## src/rtl/alu_pkg.sv

```systemverilog
// Shared opcode codes, legality check and issue-FSM state type for the alu issue stage.
package alu_pkg;

    localparam int unsigned OP_W = 3;

    localparam logic [OP_W-1:0] OP_ADD = 3'b001;
    localparam logic [OP_W-1:0] OP_SUB = 3'b010;
    localparam logic [OP_W-1:0] OP_NOT = 3'b011;
    localparam logic [OP_W-1:0] OP_CLR = 3'b100;
    localparam logic [OP_W-1:0] OP_OR  = 3'b101;
    localparam logic [OP_W-1:0] OP_AND = 3'b110;

    typedef enum logic [1:0] {
        IDLE = 2'd0,
        EXEC = 2'd1,
        DONE = 2'd2
    } state_t;

    // Codes 000 and 111 have no alu function.
    function automatic logic is_legal_op(input logic [OP_W-1:0] op);
        return (op != 3'b000) && (op != 3'b111);
    endfunction

endpackage

```

## src/rtl/alu_regfile.sv

```systemverilog
// Operand register file: two asynchronous read ports, one synchronous write port.
module alu_regfile #(
    parameter  int unsigned DATA_W   = 16,
    parameter  int unsigned NUM_REGS = 4,
    localparam int unsigned ADDR_W   = $clog2(NUM_REGS)
) (
    input  logic              clk,
    input  logic              rst_n,
    input  logic              we,
    input  logic [ADDR_W-1:0] waddr,
    input  logic [DATA_W-1:0] wdata,
    input  logic [ADDR_W-1:0] raddr_a,
    input  logic [ADDR_W-1:0] raddr_b,
    output logic [DATA_W-1:0] rdata_a_c,
    output logic [DATA_W-1:0] rdata_b_c
);

    logic [DATA_W-1:0] regs [NUM_REGS];

    always_ff @(posedge clk or negedge rst_n) begin
        if (!rst_n) begin
            for (int i = 0; i < NUM_REGS; i++) begin
                regs[i] <= '0;
            end
        end else if (we) begin
            regs[waddr] <= wdata;
        end
    end

    assign rdata_a_c = regs[raddr_a];
    assign rdata_b_c = regs[raddr_b];

endmodule

```

## src/rtl/alu_issue_ctrl.sv

```systemverilog
// Issue stage: accepts one instruction, drives the alu from the register file,
// captures and writes back the result, and hands it downstream with valid/ready.
module alu_issue_ctrl
    import alu_pkg::*;
#(
    parameter  int unsigned DATA_W   = 16,
    parameter  int unsigned NUM_REGS = 4,
    localparam int unsigned ADDR_W   = $clog2(NUM_REGS)
) (
    input  logic              clk,
    input  logic              rst_n,
    input  logic              instr_valid,
    output logic              instr_ready,
    input  logic [OP_W-1:0]   instr_op,
    input  logic [ADDR_W-1:0] instr_rs1,
    input  logic [ADDR_W-1:0] instr_rs2,
    input  logic [ADDR_W-1:0] instr_rd,
    input  logic              wr_en,
    input  logic [ADDR_W-1:0] wr_addr,
    input  logic [DATA_W-1:0] wr_data,
    output logic [DATA_W-1:0] alu_a,
    output logic [DATA_W-1:0] alu_b,
    output logic [OP_W-1:0]   alu_sel,
    input  logic [DATA_W-1:0] alu_out,
    output logic              res_valid,
    input  logic              res_ready,
    output logic [DATA_W-1:0] res_data,
    output logic [ADDR_W-1:0] res_rd,
    output logic              res_err
);

    state_t            state;
    state_t            state_next;
    logic              accept;
    logic              rf_we;
    logic [ADDR_W-1:0] rf_waddr;
    logic [DATA_W-1:0] rf_wdata;
    logic [DATA_W-1:0] rd_a_c;
    logic [DATA_W-1:0] rd_b_c;
    logic [ADDR_W-1:0] rd_q;
    logic              illegal_q;

    always_ff @(posedge clk or negedge rst_n) begin
        if (!rst_n) begin
            state <= IDLE;
        end else begin
            state <= state_next;
        end
    end

    always_comb begin
        state_next = state;
        case (state)
            IDLE:    if (instr_valid) state_next = EXEC;
            EXEC:    state_next = DONE;
            DONE:    if (res_ready) state_next = IDLE;
            default: state_next = IDLE;
        endcase
    end

    // External loads only land in IDLE; EXEC owns the write port for writeback.
    always_comb begin
        instr_ready = 1'b0;
        accept      = 1'b0;
        rf_we       = 1'b0;
        rf_waddr    = wr_addr;
        rf_wdata    = wr_data;
        case (state)
            IDLE: begin
                instr_ready = 1'b1;
                accept      = instr_valid;
                rf_we       = wr_en;
            end
            EXEC: begin
                rf_we    = !illegal_q;
                rf_waddr = rd_q;
                rf_wdata = alu_out;
            end
            default: ;
        endcase
    end

    alu_regfile #(
        .DATA_W   (DATA_W),
        .NUM_REGS (NUM_REGS)
    ) u_regfile (
        .clk       (clk),
        .rst_n     (rst_n),
        .we        (rf_we),
        .waddr     (rf_waddr),
        .wdata     (rf_wdata),
        .raddr_a   (instr_rs1),
        .raddr_b   (instr_rs2),
        .rdata_a_c (rd_a_c),
        .rdata_b_c (rd_b_c)
    );

    // Operand launch: alu inputs change only on an accept edge.
    always_ff @(posedge clk or negedge rst_n) begin
        if (!rst_n) begin
            alu_a     <= '0;
            alu_b     <= '0;
            alu_sel   <= OP_CLR;
            rd_q      <= '0;
            illegal_q <= 1'b0;
        end else if (accept) begin
            alu_a     <= rd_a_c;
            alu_b     <= rd_b_c;
            alu_sel   <= instr_op;
            rd_q      <= instr_rd;
            illegal_q <= !is_legal_op(instr_op);
        end
    end

    // Result capture in EXEC, held through DONE until downstream takes it.
    always_ff @(posedge clk or negedge rst_n) begin
        if (!rst_n) begin
            res_valid <= 1'b0;
            res_data  <= '0;
            res_rd    <= '0;
            res_err   <= 1'b0;
        end else if (state == EXEC) begin
            res_valid <= 1'b1;
            res_data  <= illegal_q ? '0 : alu_out;
            res_rd    <= rd_q;
            res_err   <= illegal_q;
        end else if ((state == DONE) && res_ready) begin
            res_valid <= 1'b0;
        end
    end

endmodule

```

## config.mk

```make
export PLATFORM = asap7
export DESIGN_NAME = alu_issue_ctrl
export DESIGN_NICKNAME = d
export VERILOG_FILES = /design/src/rtl/alu_pkg.sv /design/src/rtl/alu_regfile.sv /design/src/rtl/alu_issue_ctrl.sv
export SDC_FILE = /design/constraint.sdc
export NUM_CORES = 1
export LEC_CHECK = 0
export BUFFER_PORTS_ARGS = -buffer_cell BUFx2_ASAP7_75t_R
export CAP_MARGIN = 30
export CORE_MARGIN = 1.5
export CORE_UTILIZATION = 55
export CORNER = BC
export CTS_BUF_LIST = BUFx2_ASAP7_75t_R
export DETAILED_ROUTE_END_ITERATION = 7
export PLACE_DENSITY = 0.76
export SLEW_MARGIN = 15
export SYNTH_ARGS = -nofsm -noshare
export SYNTH_HDL_FRONTEND = slang
export SYNTH_HIERARCHICAL = 1
export SYNTH_MINIMUM_KEEP_SIZE = 0
export SYNTH_SLANG_ARGS = --single-unit
```

## constraint.sdc

```tcl
# times in ps, capacitances in fF
create_clock -name clk -period 290 [get_ports clk]
set_clock_uncertainty 20 [all_clocks]
set_input_delay 58 -clock clk [delete_from_list [all_inputs] [get_ports clk]]
set_output_delay 58 -clock clk [all_outputs]
set_load 0.5 [all_outputs]
```

==> reports/summary.txt, run 1 <==
# DRC - 0
Min-delay src - res_ready
Fmax - 3670 MHz
Syn-to-layout area delta - 15.46%
Post-route clock period utilization - 93.96%
Post-Syn Instances - 769
Worst-case clock buffer depth - 2
Drt pass-1 iters - 4
Fin. Hold Viols - 0
Synth warn - 33
Post-DP HPWL - 1556 um
Number of inserted diodes - 0
Tmin final - 272.5 ps
Total die area - 274.5 um^2
First-pass GRT wire length - 3394 um
Row cnt - 49
Slew Limit Fails - 0
Status - finished, final reports clean
Worst skew pair latency - 60 ps
Core area - 179.3 um^2
Fin Setup TNS - 0 ps
CTS H-Tree Depth - 4
Pleak - 53.52 nW
IR drop worst, VDD - 8.559 mV
Commonest non-fill, non-tap cell in the layout - AO21x1
Flop-to-flop setup slack - 18 ps
Final #Nets - 1043
Final setup fails - 0
CP arrival - 306 ps
Max Cap Viol - 0
Fillers - 1030
Top_reg_cell synth - DFFASRHQNx1
Hold endpoint - state[1]
Root buffer cell - BUFx2
Flops & latches, synth - 124
Sequential fraction of the synthesis area - 46.42%
Worst setup SP type - flip-flop
Pwr per Cell Area - 27480 nW/um^2
WL final - 2135 um
DR vias - 7591
Clk slew on worst S/H paths - 28 ps
Total GRT Usage - 9.367%
Pin slew with the least headroom to its limit - 120.0 ps
Gates resized, CTS repair - 0
Worst setup EP type - flip-flop
Port Buffers - 103
Gp weighted congestion - 0.5560
DIE WIDTH - 16.57 um
Worst hold margin - 3.647 ps
Unrepaired setup endpoints after global routing - false
M3 routed WL - 914 um
Initial DRC Count - 158
Hold crit path type - input port to flip-flop
Post-Syn Area - 101.3 um^2
Most frequent cells in the layout - 160 x AO21x1, 142 x BUFx2, 124 x DFFASRHQNx1, 124 x TIEHIx1, 123 x INVx1
Vias in the first global route - 6624
Grt total ovfl - 0
CTS tree - built
CP Max Fanout - 49
Post-synth cell types - 27
DR WL/cell - 1.932 um
I/O pin count - 104
Crit path required time - 323 ps
Reg2Reg Depth - 6
Worst rel slew slack - 62.51%
Wire length on M2 - 857 um
R2R Path Start - state[0]
Initial Util - 56.48%
M4 routed WL - 323 um
Synth async-reset ratio - 100.0%
Largest net degree at the start of global routing - 65
Worst hold stages - 4
Post-Synthesis Mean Instance Area - 0.1317 um^2
CTS Buf Count - 17
Worst reg2reg path endpoint - u_regfile/regs[42]
Share of cells above drive strength 1 - 30.09%
Total clock sinks - 124
Final ANT Viol Nets - 0
Via density - 6.870
CP Class - flip-flop to flip-flop
Chip Height - 16.57 um
## how the worst max path moves through the flow
stage,cells past startpoint,from,end
global route,6,state[0],u_regfile/regs[42]
floorplan,8,state[0],u_regfile/regs[27]
finish,6,state[0],u_regfile/regs[42]
detailed placement,6,state[0],u_regfile/regs[38]
CTS,6,state[0],u_regfile/regs[42]
global placement,6,state[0],u_regfile/regs[41]
## repair_timing
item                                   CTS  global route
setup buffers                            1             0
endpoints found under the hold margin   59             1
hold buffers                            22             1
setup endpoints to repair                1             0
## cell usage after synthesis (11+ instances only)
master | count | share of area (%)
AND2x2 | 40 | 3.5
AND3x1 | 21 | 1.8
AND4x1 | 32 | 3.2
AO21x1 | 160 | 14
BUFx2 | 30 | 2.2
BUFx3 | 11 | 0.95
BUFx6f | 15 | 2.2
DFFASRHQNx1 | 124 | 46
INVx1 | 123 | 5.3
NAND2x1 | 34 | 2.9
NOR2x1 | 48 | 4.1
OA211x2 | 32 | 3.7
OA21x2 | 34 | 3.4
OR3x1 | 18 | 1.6
OR4x1 | 16 | 1.6
## cell families after synthesis
kind of cell,after synthesis,synth area share (%)
compound gates,239,22.29
simple gates,216,19.80
buf+inv,188,11.42
flops,124,46.42
other cells,2,0.08638
## metrics by stage
| stage | total power [mW] | instances | cell area, um^2 | worst slack [ps] | utilization [%] |
|---|---|---|---|---|---|
| finish | 3.213 | 1105 | 116.9 | 17.51 | 65.21 |
| detailed placement | 2.868 | 1050 | 112.9 | 29.22 | 62.98 |
| global route | 3.332 | 1105 | 116.9 | 11.95 | 65.21 |
| global placement | 2.851 | 1050 | 112.9 | 33.38 | 62.98 |
| floorplan | 2.613 | 891 | 106.6 | 47.88 | - |
| CTS | 3.217 | 1104 | 116.9 | 21.36 | 65.17 |
## critical path, stage by stage, from the launching register on
cell and delay [ps]:
DFFASRHQNx1 58, INVx2 25, NAND2x1 19, AO21x1 22
BUFx3 44, NOR2x2 41, OA21x2 27
## flip-flops by register name, indices dropped and copies added (netlist names)
name            flops
alu_a              16
alu_b              16
alu_sel             3
illegal_q           1
rd_q                2
res_data           16
res_err             1
res_rd              2
res_valid           1
state               2
u_regfile/regs     64
## where the power goes
part / internal (mW) / switching (mW)
Sequential: 1.08 / 0.198
Combinational: 0.797 / 0.785
Clock: 0.101 / 0.250
## final cells by class
| cell class | count | area [um^2] | area share [%] |
|---|---|---|---|
| timing repair buffer | 144 | 11.07 | 9.464 |
| sequential | 124 | 47.01 | 40.20 |
| multi-input combinational | 455 | 42.62 | 36.45 |
| clock buffer | 17 | 1.239 | 1.060 |
| inverter | 129 | 5.730 | 4.900 |
| tie | 124 | 5.424 | 4.638 |
| clock inverter | 14 | 0.9914 | 0.8479 |
| tap | 98 | 2.858 | 2.444 |
## per-layer routing
| layer | vias to the layer above | GRT usage (%) | share of wire, % |
|---|---|---|---|
| M1 | 2866 | - | - |
| M2 | 4094 | 23.80 | 40 |
| M3 | 590 | 16.13 | 43 |
| M4 | 41 | 4.274 | 15 |
| M5 | 0 | 2.187 | 1.9 |
| M6 | 0 | 0 | 0 |
| M7 | - | 0 | 0 |
(Power assumes the default switching activity.)
==> run 2, diff against run 1 <==
Settings changed: RECOVER_POWER set to 100.
==> reports/summary.txt, run 2 (same netlist as run 1, synthesis figures left out) <==
Non-Filler Instances - 1105 (unchanged)
Overall power - 3.205 mW (-0.24%)
CP Max Fanout - 32 (-35%)
Drt pass-1 iters - 4 (unchanged)
Status - finished, final reports clean
Worst setup SP type - flip-flop
Post-DP HPWL - 1556 um (unchanged)
Worst-case clock buffer depth - 2 (unchanged)
Port Buffers - 103 (unchanged)
Max Cap Viol - 0 (unchanged)
R2R Path Start - state[0]
Root buffer cell - BUFx2
Core area - 179.3 um^2 (unchanged)
Hold endpoint - state[1]
Initial DRC Count - 151 (-4.4%)
Unrepaired setup endpoints after global routing - false
DIE WIDTH - 16.57 um (unchanged)
Pwr per Cell Area - 27520 nW/um^2 (+0.15%)
First-pass GRT wire length - 3394 um (unchanged)
Pin slew with the least headroom to its limit - 155.3 ps (+35.35 ps)
CP max-delay cell - AND3x2
WL final - 2130 um (-0.23%)
Gp weighted congestion - 0.5560 (unchanged)
Grt total ovfl - 0 (unchanged)
Fin Setup TNS - 0 ps (unchanged)
# DRC - 0 (unchanged)
Most frequent cells in the layout - 160 x AO21x1, 150 x BUFx2, 124 x DFFASRHQNx1, 124 x TIEHIx1, 123 x INVx1
Worst reg2reg path endpoint - u_regfile/regs[2]
Worst hold margin - 3.933 ps (+0.2864 ps)
Share of cells above drive strength 1 - 29.99% (-0.099 points)
Row cnt - 49 (unchanged)
Initial Util - 56.48% (unchanged)
Worst rel slew slack - 51.46% (-11 points)
Fmax - 3681 MHz (+0.31%)
Syn-to-layout area delta - 15.02%
CP Class - flip-flop to flip-flop
DR WL/cell - 1.928 um (-0.23%)
CTS Buf Count - 17 (unchanged)
Slowest stage delay, CP - 70 ps (+12 ps)
Final setup fails - 0 (unchanged)
Dpl cells - 1050 (unchanged)
Worst setup EP type - flip-flop
Hold crit path type - input port to flip-flop
Flop-to-flop setup slack - 18 ps (about the same)
Number of flip-flops in the largest register - 64 (unchanged)
Post-route clock period utilization - 93.67% (-0.29 points)
Total clock sinks - 124 (unchanged)
Chip Height - 16.57 um (unchanged)
Total GRT Usage - 9.367% (unchanged)
Min-delay src - res_ready
Via density - 6.881 (+0.17%)
Post-layout util - 64.96% (-0.25 points)
Gates resized, CTS repair - 0 (unchanged)
Final #Nets - 1043 (unchanged)
Largest net degree at the start of global routing - 65 (unchanged)
Pleak - 53.00 nW (-0.97%)
CP arrival - 306 ps (about the same)
I/O pin count - 104 (unchanged)
Final ANT Viol Nets - 0 (unchanged)
CTS tree - built
Crit path required time - 324 ps (about the same)
Number of inserted diodes - 0 (unchanged)
Cell repeated most along the worst path - AO21x1
Worst skew pair latency - 60 ps (about the same)
DR vias - 7604 (+0.17%)
CTS H-Tree Depth - 4 (unchanged)
Total die area - 274.5 um^2 (unchanged)
Worst hold stages - 4 (unchanged)
Tmin final - 271.6 ps (-0.8539 ps)
Vias in the first global route - 6624 (unchanged)
Slew Limit Fails - 0 (unchanged)
Clk slew on worst S/H paths - 28 ps (about the same)
Commonest non-fill, non-tap cell in the layout - AO21x1
Reg2Reg Depth - 6 (unchanged)
Biggest register - u_regfile/regs
IR drop worst, VDD - 8.452 mV (-1.3%)
Fin. Hold Viols - 0 (unchanged)
Worst path cell trace - INVx2, AND3x1, AO21x1, AND3x2, NOR2x1, AO21x1
## run 2: changes by cell type in the layout (fill, tap and decap cells not counted)
cell,change
BUFx2,+8
AND3x4,-2
BUFx3,-6
AND3x1,+1
AND3x2,+1
BUFx6f,-2
## run 2: power by group
group	internal [mW]	switching, mW	total (mW)
Sequential	1.08	0.198	1.28
Clock	0.101	0.249	0.350
Combinational	0.792	0.783	1.58
## run 2: worst max-delay path by stage
stage / endpoint / cells past startpoint / startpoint
final: u_regfile/regs[2] / 6 / state[0]
after global routing: u_regfile/regs[2] / 6 / state[0]
after CTS: u_regfile/regs[42] / 6 / state[0]
after detailed placement: u_regfile/regs[38] / 6 / state[0]
after global placement: u_regfile/regs[41] / 6 / state[0]
after floorplan: u_regfile/regs[27] / 8 / state[0]
## run 2: timing repair
item | in CTS | in global routing
endpoints found under the setup margin | 1 | 0
setup buffers | 1 | 0
hold endpoints to repair | 59 | 1
hold buffers | 22 | 1
## run 2: final cells by class
type	count	area (um^2)
Tie cell	124	5.424
Multi-Input combinational cell	455	42.40
Inverter	129	5.730
Fill cell	1036	62.84
Tap cell	98	2.858
Clock buffer	17	1.239
Timing Repair Buffer	144	10.83
Sequential cell	124	47.01
Clock inverter	14	0.9914
## run 2: per-layer routing
metal,share of wire (%),up-vias,wire (um),GRT usage (%)
M1,-,2866,-,-
M2,40,4109,859,23.80
M3,43,591,910,16.13
M4,15,38,320,4.274
M5,1.8,0,39,2.187
M6,0,0,0,0
M7,0,-,0,0
## run 2: stage by stage
stage	instance area [um^2]	worst slack (ps)
after global routing	116.5	14.71
after detailed placement	112.9	29.22
after floorplan	106.6	47.88
after global placement	112.9	33.38
final	116.5	18.37
after CTS	116.9	21.36
## run 2: critical path, delay by kind of cell, from the launching register on
kind,cells,cell delay (ps)
AND/OR/NAND/NOR,3,109
buffers and inverters,1,27
flip-flops,1,57
AO/OA/AOI/OAI,2,45
==> run 3, diff against run 2 <==
Settings changed: CORE_UTILIZATION 55 to 50, PLACE_DENSITY 0.76 to 0.7.
==> reports/summary.txt, run 3 (same netlist as run 1, synthesis figures left out) <==
Share of cells above drive strength 1 - 29.85% (-0.14 points)
Number of inserted diodes - 0 (unchanged)
WL final - 2141 um (+0.52%)
CTS H-Tree Depth - 4 (unchanged)
Final ANT Viol Nets - 0 (unchanged)
IR drop worst, VDD - 6.551 mV (-22%)
Max Cap Viol - 0 (unchanged)
Pleak - 53.00 nW (about the same)
Drt pass-1 iters - 4 (unchanged)
DR vias - 7495 (-1.4%)
Crit path buf inv count - 2 (+1)
Tmin final - 276.7 ps (+5.035 ps)
Slowest stage delay, CP - 56 ps (-14 ps)
Gp weighted congestion - 0.5463 (-1.7%)
Slew Limit Fails - 0 (unchanged)
Biggest register - u_regfile/regs
Post-CTS Setup Bufs - 0 (-1)
Post-route clock period utilization - 95.40% (+1.7 points)
Clk slew on worst S/H paths - 25 ps (-3 ps)
Crit path required time - 212 ps (-112 ps)
Root buffer cell - BUFx2
Hold crit path type - input port to flip-flop
Total GRT Usage - 8.555% (-0.81 points)
CTS tree - built
Vias in the first global route - 6459 (-2.5%)
DR WL/cell - 1.931 um (+0.15%)
Fmax - 3614 MHz (-1.8%)
Status - finished, final reports clean
Worst path cell trace - BUFx3, AND2x2, BUFx2
Unrepaired setup endpoints after global routing - false
First-pass GRT wire length - 3340 um (-1.6%)
Stages on worst setup path - 3 (-3)
Commonest non-fill, non-tap cell in the layout - AO21x1
Worst hold stages - 3 (-1)
Final #Nets - 1041 (-0.19%)
Pwr per Cell Area - 27380 nW/um^2 (-0.49%)
Final setup fails - 0 (unchanged)
CP arrival - 199 ps (-107 ps)
Port Buffers - 103 (unchanged)
Row cnt - 52 (+6.1%)
Core area - 199.4 um^2 (+11%)
CP top delay family - flip-flops
Grt total ovfl - 0 (unchanged)
Post-DP HPWL - 1564 um (+0.50%)
Syn-to-layout area delta - 15.17%
CP Class - flip-flop to primary output
Worst-case clock buffer depth - 2 (unchanged)
Chip Height - 17.23 um (+4.0%)
Worst rel slew slack - 49.65% (-1.8 points)
CP Max Fanout - 39 (+22%)
CTS Buf Count - 17 (unchanged)
Fin Setup TNS - 0 ps (unchanged)
Reg2Reg Depth - 6 (unchanged)
Overall power - 3.194 mW (-0.35%)
Total die area - 296.9 um^2 (+8.2%)
Initial DRC Count - 221 (+46%)
Worst setup SP type - flip-flop
Fin. Hold Viols - 0 (unchanged)
Total clock sinks - 124 (unchanged)
Most frequent cells in the layout - 160 x AO21x1, 149 x BUFx2, 124 x DFFASRHQNx1, 124 x TIEHIx1, 123 x INVx1
Largest net degree at the start of global routing - 65 (unchanged)
Initial Util - 50.79% (-5.7 points)
Gates resized, CTS repair - 0 (unchanged)
DIE WIDTH - 17.23 um (+4.0%)
Worst skew pair latency - 58 ps (-2 ps)
Via density - 6.758 (-1.8%)
CP max-delay cell - DFFASRHQNx1
Worst setup EP type - primary output
# DRC - 0 (unchanged)
Pin slew with the least headroom to its limit - 161.1 ps (+5.785 ps)
Number of flip-flops in the largest register - 64 (unchanged)
I/O pin count - 104 (unchanged)
==> run 3: cell count changes in the layout (fill, tap and decap cells not counted) <==
cell	change
AND3x4	+1
INVx3	-2
BUFx3	+1
INVx5	-1
INVx4	-1
BUFx6f	+1
INVx2	+1
AND3x2	-1
BUFx2	-1
==> run 3: stage by stage <==
| step | utilization, % | worst slack, ps | cells | hold WS (ps) | area (um^2) |
|---|---|---|---|---|---|
| floorplan | - | 47.88 | 891 | 12.21 | 106.6 |
| global placement | 56.84 | 41.56 | 1058 | 20.48 | 113.3 |
| detailed placement | 56.84 | 37.94 | 1058 | 20.20 | 113.3 |
| CTS | 58.48 | 12.15 | 1104 | 0.1833 | 116.6 |
| global route | 58.50 | 1.652 | 1109 | 0.7034 | 116.6 |
| finish | 58.50 | 13.33 | 1109 | 5.786 | 116.6 |
==> run 3: layer usage <==
metal	track usage [%]	part of all wire (%)	wire (um)	vias to the layer above
M1	-	-	-	2862
M2	22.85	44	939	4065
M5	1.975	1.7	36	0
M3	13.97	41	876	525
M7	0	0	0	-
M6	0	0	0	0
M4	3.750	13	289	43
==> run 3: repair_timing <==
| action | CTS | global route |
|---|---|---|
| hold endpoints to repair | 57 | 5 |
| setup endpoints to repair | 0 | 0 |
| hold buffers | 15 | 5 |
==> run 3: final timing paths <==
path | start | to | slack [ps]
min reg2reg | res_valid | res_valid | 21
min in group asynchronous | rst_n | alu_a[12] | 22
min | instr_valid | state[0] | 6
max | state[1] | instr_ready | 13
max reg2reg | state[0] | u_regfile/regs[16] | 20
max in group asynchronous | rst_n | res_data[8] | 126
==> run 3: final cells by class <==
type / instances / area, um^2
Fill cell: 1115 / 82.76
Sequential cell: 124 / 47.01
Multi-Input combinational cell: 455 / 42.50
Timing Repair Buffer: 142 / 10.77
Inverter: 129 / 5.730
Tie cell: 124 / 5.424
Tap cell: 104 / 3.033
Clock buffer: 20 / 1.458
Clock inverter: 11 / 0.7144
==> run 3: worst min-delay path, cell delays in order <==
cell	delay [ps]
BUFx2	10
BUFx2	12
AND3x1	17
==> run 3: power breakdown <==
part	internal (mW)	switching (mW)	leakage (nW)
registers	1.08	0.193	14.3
logic	0.790	0.785	37.4
clock network	0.106	0.238	1.31
total	1.98	1.22	53.0
